File: config.mk
export PLATFORM = asap7
export DESIGN_NAME = gbsha_fir_mac
export DESIGN_NICKNAME = d
export VERILOG_FILES = /design/src/rtl/gbsha_fir_mac.sv
export SDC_FILE = /design/constraint.sdc
export NUM_CORES = 1
export LEC_CHECK = 0
export BUFFER_PORTS_ARGS = -buffer_cell BUFx2_ASAP7_75t_R
export CORE_MARGIN = 1
export CORE_UTILIZATION = 40
export CORNER = WC
export CTS_CLUSTER_SIZE = 25
export DETAILED_ROUTE_END_ITERATION = 8
export HOLD_SLACK_MARGIN = 2.0
export SETUP_SLACK_MARGIN = 20.0
export SYNTH_ARGS = -nofsm -noshare
export SYNTH_HDL_FRONTEND = slang
export SYNTH_SLANG_ARGS = --single-unit
File: constraint.sdc
# times in ps, capacitances in fF
create_clock -name clk -period 4460 [get_ports clk]
set_input_delay 223 -clock clk [delete_from_list [all_inputs] [get_ports clk]]
set_output_delay 223 -clock clk [all_outputs]
set_load 0.5 [all_outputs]
File: src/rtl/gbsha_fir_mac.sv
// N-tap signed FIR filter sharing one multiplier across taps. Coefficients are
// loaded serially through the sample port; outputs are shifted and saturated.
module gbsha_fir_mac #(
  parameter int N_TAPS = 4,
  parameter int BW_in  = 6,
  parameter int BW_out = 8,
  parameter int SHIFT  = 0
) (
  input  logic                     clk,
  input  logic                     reset_n,
  input  logic                     load,
  input  logic                     in_valid,
  output logic                     in_ready,
  input  logic signed [BW_in-1:0]  x_in,
  output logic signed [BW_out-1:0] y_out,
  output logic                     y_valid,
  output logic                     loaded
);

  localparam int BW_acc = 2*BW_in + $clog2(N_TAPS) + 1;
  localparam int IDX_W  = (N_TAPS > 1) ? $clog2(N_TAPS) : 1;
  localparam logic [IDX_W-1:0] LAST_IDX = IDX_W'(N_TAPS - 1);

  localparam logic signed [BW_acc-1:0] SAT_MAX = BW_acc'((2**(BW_out-1)) - 1);
  localparam logic signed [BW_acc-1:0] SAT_MIN = BW_acc'(-(2**(BW_out-1)));

  localparam logic [1:0] ST_LOAD = 2'd0;
  localparam logic [1:0] ST_IDLE = 2'd1;
  localparam logic [1:0] ST_MAC  = 2'd2;
  localparam logic [1:0] ST_OUT  = 2'd3;

  logic [1:0]                 state_reg, state_next;
  logic [IDX_W-1:0]           idx_reg, idx_next;
  logic signed [BW_acc-1:0]   acc_reg, acc_next;
  logic signed [BW_out-1:0]   y_out_reg, y_out_next;

  logic signed [BW_in-1:0]    coef_reg   [N_TAPS];
  logic signed [BW_in-1:0]    x_reg      [N_TAPS];
  logic signed [BW_in-1:0]    x_shift_in [N_TAPS];

  logic                       accept;
  logic                       coef_we;
  logic                       x_shift;
  logic                       x_clear;
  logic signed [2*BW_in-1:0]  prod;
  logic signed [BW_acc-1:0]   acc_sum;
  logic signed [BW_acc-1:0]   acc_shifted;
  logic signed [BW_out-1:0]   sat_val;

  assign in_ready = reset_n && !load && (state_reg == ST_LOAD || state_reg == ST_IDLE);
  assign accept   = in_valid && in_ready;
  assign loaded   = (state_reg != ST_LOAD);
  assign y_valid  = (state_reg == ST_OUT);
  assign y_out    = y_out_reg;

  // Tap 0 takes the new sample, every other tap takes its older neighbour.
  generate
    for (genvar gi = 0; gi < N_TAPS; gi++) begin : g_shift
      if (gi == 0) begin : g_head
        assign x_shift_in[gi] = x_in;
      end else begin : g_tail
        assign x_shift_in[gi] = x_reg[gi-1];
      end
    end
  endgenerate

  assign prod        = x_reg[idx_reg] * coef_reg[idx_reg];
  assign acc_sum     = acc_reg + {{(BW_acc-2*BW_in){prod[2*BW_in-1]}}, prod};
  assign acc_shifted = acc_sum >>> SHIFT;

  always_comb begin
    sat_val = acc_shifted[BW_out-1:0];
    if (acc_shifted > SAT_MAX) begin
      sat_val = SAT_MAX[BW_out-1:0];
    end else if (acc_shifted < SAT_MIN) begin
      sat_val = SAT_MIN[BW_out-1:0];
    end
  end

  // The result register is written on the last MAC edge so that y_out is
  // already valid during the cycle in which y_valid is high.
  always_comb begin
    state_next = state_reg;
    idx_next   = idx_reg;
    acc_next   = acc_reg;
    y_out_next = y_out_reg;
    coef_we    = 1'b0;
    x_shift    = 1'b0;
    x_clear    = 1'b0;
    if (load) begin
      state_next = ST_LOAD;
      idx_next   = '0;
      acc_next   = '0;
      x_clear    = 1'b1;
    end else begin
      case (state_reg)
        ST_LOAD: begin
          if (accept) begin
            coef_we = 1'b1;
            if (idx_reg == LAST_IDX) begin
              state_next = ST_IDLE;
              idx_next   = '0;
            end else begin
              idx_next = idx_reg + IDX_W'(1);
            end
          end
        end
        ST_IDLE: begin
          if (accept) begin
            x_shift    = 1'b1;
            acc_next   = '0;
            idx_next   = '0;
            state_next = ST_MAC;
          end
        end
        ST_MAC: begin
          acc_next = acc_sum;
          if (idx_reg == LAST_IDX) begin
            idx_next   = '0;
            y_out_next = sat_val;
            state_next = ST_OUT;
          end else begin
            idx_next = idx_reg + IDX_W'(1);
          end
        end
        default: begin
          state_next = ST_IDLE;
        end
      endcase
    end
  end

  always_ff @(posedge clk or negedge reset_n) begin
    if (!reset_n) begin
      state_reg <= ST_LOAD;
      idx_reg   <= '0;
      acc_reg   <= '0;
      y_out_reg <= '0;
    end else begin
      state_reg <= state_next;
      idx_reg   <= idx_next;
      acc_reg   <= acc_next;
      y_out_reg <= y_out_next;
    end
  end

  always_ff @(posedge clk or negedge reset_n) begin
    if (!reset_n) begin
      for (int i = 0; i < N_TAPS; i++) begin
        x_reg[i]    <= '0;
        coef_reg[i] <= '0;
      end
    end else begin
      for (int i = 0; i < N_TAPS; i++) begin
        if (x_clear) begin
          x_reg[i] <= '0;
        end else if (x_shift) begin
          x_reg[i] <= x_shift_in[i];
        end
        if (coef_we && idx_reg == IDX_W'(i)) begin
          coef_reg[i] <= x_in;
        end
      end
    end
  end

endmodule

==> impl_metrics.toml <==
[logic_synthesis]
synth.top_cell.area_share_pct = 27.7
synth_seq_cells = 75
ys_seq_area_share_pct = 27.7
async_flop_share_pct = 100
avgSynthCellArea_um2 = 0.133
yosysWarnings = 1
synth_area_um2 = 103
synth_ff_type = "DFFASRHQNx1"
syn-instance-count = 772
yosysUniqueCellTypes = 48
synth_area_leader_cell = "DFFASRHQNx1"
synth_area_leaders = "DFFASRHQNx1 28%, OA211x2 5.2%, AO21x1 5.2%"

[setup_path]
crit_type = "register to register"
critPathMaxFanout = 31
rr_worst_depth = 26
critPathRequiredTime_ps = 4553
crit_path_start = "idx_reg[1]$_DFFE_PN0P_"
cp_top_family = "simple AND/OR/NAND/NOR gates"
cp_num_buf_inv = 4
slowest_stage = "FAx1"
cp.arrival_ps = 1954
max_stage_delay_ps = 185
cp_num_cells = 26
timing.rr.end = "y_out[5]$_DFFE_PN0P_"
endpoint = "y_out[5]$_DFFE_PN0P_"
critPathLaunchType = "register"
r2r_setup_slack_ps = 2600
cp_common_cell = "FAx1"
end_kind = "register"
regToRegStartpoint = "idx_reg[1]$_DFFE_PN0P_"

[routing]
initialDrtViolationCount = 148
routedLengthm2_um = 816
drt_pass1_iterations = 3
wl_um = 1950
wl_per_cell_um = 2.08
top_layer = "M5"
vias = 6930
drc = 0
viasPerCell = 7.41
ant_nets = 0
dr_wl_m4_um = 112
wl_m3_um = 982

[grt]
grt_overflow = 0
grt_max_degree = 50
grt_usage_pct = 7.38
grt_pass1_wl_um = 3120
grt_pass1_vias = 6194

[worst_hold_path]
hold_path.class = "register to register"
hold_path.startpoint = "acc_reg[14]$_DFFE_PN0P_"

[floorplan]
pin_count = 21
fp.dieH_um = 18.0
die_area_um2 = 324
start_util_pct = 41.1
die_x_um = 18.0
num_rows = 58
coreArea_um2 = 249

[sta]
tightest_slew_ps = 239
rsz0062_at_grt = "no"
post-route-period-util_pct = 41.7
post-route-min-period_ps = 1860
setup_viol = 0
drv_slew = 0
post-route-worst-setup-slack_ps = 2600
fmax_mhz = 538
max_slew_margin_pct = 25.3
tns_ps = 0
hold_violations = 0
final.setup_skew_ps = 7.54

[power_and_ir_drop]
comb_power_share_pct = 45.3
p_clk_share_pct = 25.2
powerDensity_nw_per_um2 = 399
switching_power_uw = 17.3
seqPwrFrac_pct = 29.5
switching_share_pct = 40.4
p_leak_uw = 1.16
irDropWorstVdd_mv = 0.159
p_int_uw = 24.3
finalPower_uw = 42.7

[place]
port_buffers = 20
dp_slack_ps = 2618
dp_hpwl_um = 1470
place.gp.congestion = 0.561
place_inst = 919

[clock_tree]
cts_max_level = 3
clk_pin_slew_ps = 42
hold_buffers = 0
cts_tree = "done"
cts.sinks = 75
cts_resized = 0
cts_setup_buffers = 0
clk_latency_ps = 97
cts-root-buf = "BUFx4"
cts_buffers = 9
cts_buffer_depth = 2

[finish]
drive_above_1_share_pct = 32.6
antenna_cells = 0
fin_cells = 935
final_cell_mix = "85 x INVx1, 75 x DFFASRHQNx1, 75 x TIEHIx1, 61 x AO21x1"
area_delta_synth_final_pct = 4.25
mostFrequentLayoutCell = "INVx1"
final_nets = 848

[run_status]
status = "finished clean"

[run]
drv_cap = 0
==> layer usage <==
layer	GRT usage (%)	vias up
M7	0	-
M6	0	0
M5	1.49	0
M4	1.32	28
M3	15.0	282
M2	18.1	3986
M1	-	2634
==> worst reg2reg max path, stage delays in order (launching register included) <==
cell,delay (ps)
DFFASRHQNx1,151
BUFx2,128
INVx3,96
AO211x2,63
NAND2x1,49
AND2x2,49
FAx1,97
XOR2x2,72
FAx1,185
INVx1,88
AND4x1,74
FAx1,39
INVx1,39
FAx1,48
OR4x1,67
AO32x1,60
XNOR2x2,54
OR2x2,42
NAND2x1,44
OR5x1,45
AND4x1,56
AOI221x1,41
OR4x1,62
OA211x2,64
AO31x2,40
OA211x2,55
AO221x1,49
==> power by group through the flow <==
| stage | clock network [uW] | logic, uW | registers, uW |
|---|---|---|---|
| floorplan | 0 | 17.5 | 12.8 |
| global placement | 0 | 19.3 | 12.9 |
| detailed placement | 0 | 19.4 | 12.9 |
| CTS | 10.9 | 19.4 | 12.6 |
| global route | 11.4 | 20.4 | 12.6 |
| finish | 10.8 | 19.3 | 12.6 |
==> worst min path at each step <==
stage | slack (ps) | end | cells after the start
finish | 90 | acc_reg[14]$_DFFE_PN0P_ | 1
global route | 94 | acc_reg[14]$_DFFE_PN0P_ | 1
CTS | 91 | acc_reg[14]$_DFFE_PN0P_ | 1
detailed placement | 91 | acc_reg[14]$_DFFE_PN0P_ | 1
global placement | 90 | acc_reg[14]$_DFFE_PN0P_ | 1
floorplan | 84 | acc_reg[14]$_DFFE_PN0P_ | 1
==> cell families after synthesis <==
group / after synthesis / synth area share, %
AO/OA/AOI/OAI: 217 / 26.9
XOR/XNOR: 46 / 7.27
adder cells (fa/ha/maj): 39 / 6.70
buffers and inverters: 156 / 9.68
flip-flops: 75 / 27.7
other: 1 / 0.0427
AND/OR/NAND/NOR: 238 / 21.7
==> Yosys cell counts (all sizes together), types with 2 or more instances <==
library cell,n
OAI21,4
NAND3,3
NOR2,49
OR3,12
OR5,11
OA222,2
OR2,17
OA22,5
AO21,64
BUF,68
AOI21,8
AO221,7
OR4,16
XOR2,11
OAI22,5
AND3,14
AO22,9
DFFASRHQN,75
AND5,6
AO31,4
OA21,17
AOI211,8
XNOR2,35
MAJ,15
OA211,46
NAND2,49
AO211,17
OA31,4
AO32,10
AND4,12
NOR3,2
AND2,47
FA,24
AOI22,5
INV,88
==> area by class of cell <==
class	count	area (um2)
Fill cell	1290	143
Multi-Input combinational cell	540	64.1
Sequential cell	75	28.4
Inverter	88	3.92
Tap cell	116	3.38
Tie cell	75	3.28
Timing Repair Buffer	25	1.85
Clock buffer	10	1.12
Clock inverter	6	0.773
==> through the flow <==
stage / instance area, um2 / hold slack, ps / utilization, %
2_1_floorplan: 106 / 83.6 / -
3_3_place_gp: 105 / 89.5 / 42.1
3_5_place_dp: 105 / 90.9 / 42.1
4_1_cts: 107 / 90.5 / 42.8
5_1_grt: 107 / 94.1 / 42.8
6_report: 107 / 89.9 / 42.8
Note: power is estimated with default switching activity, not from simulation.
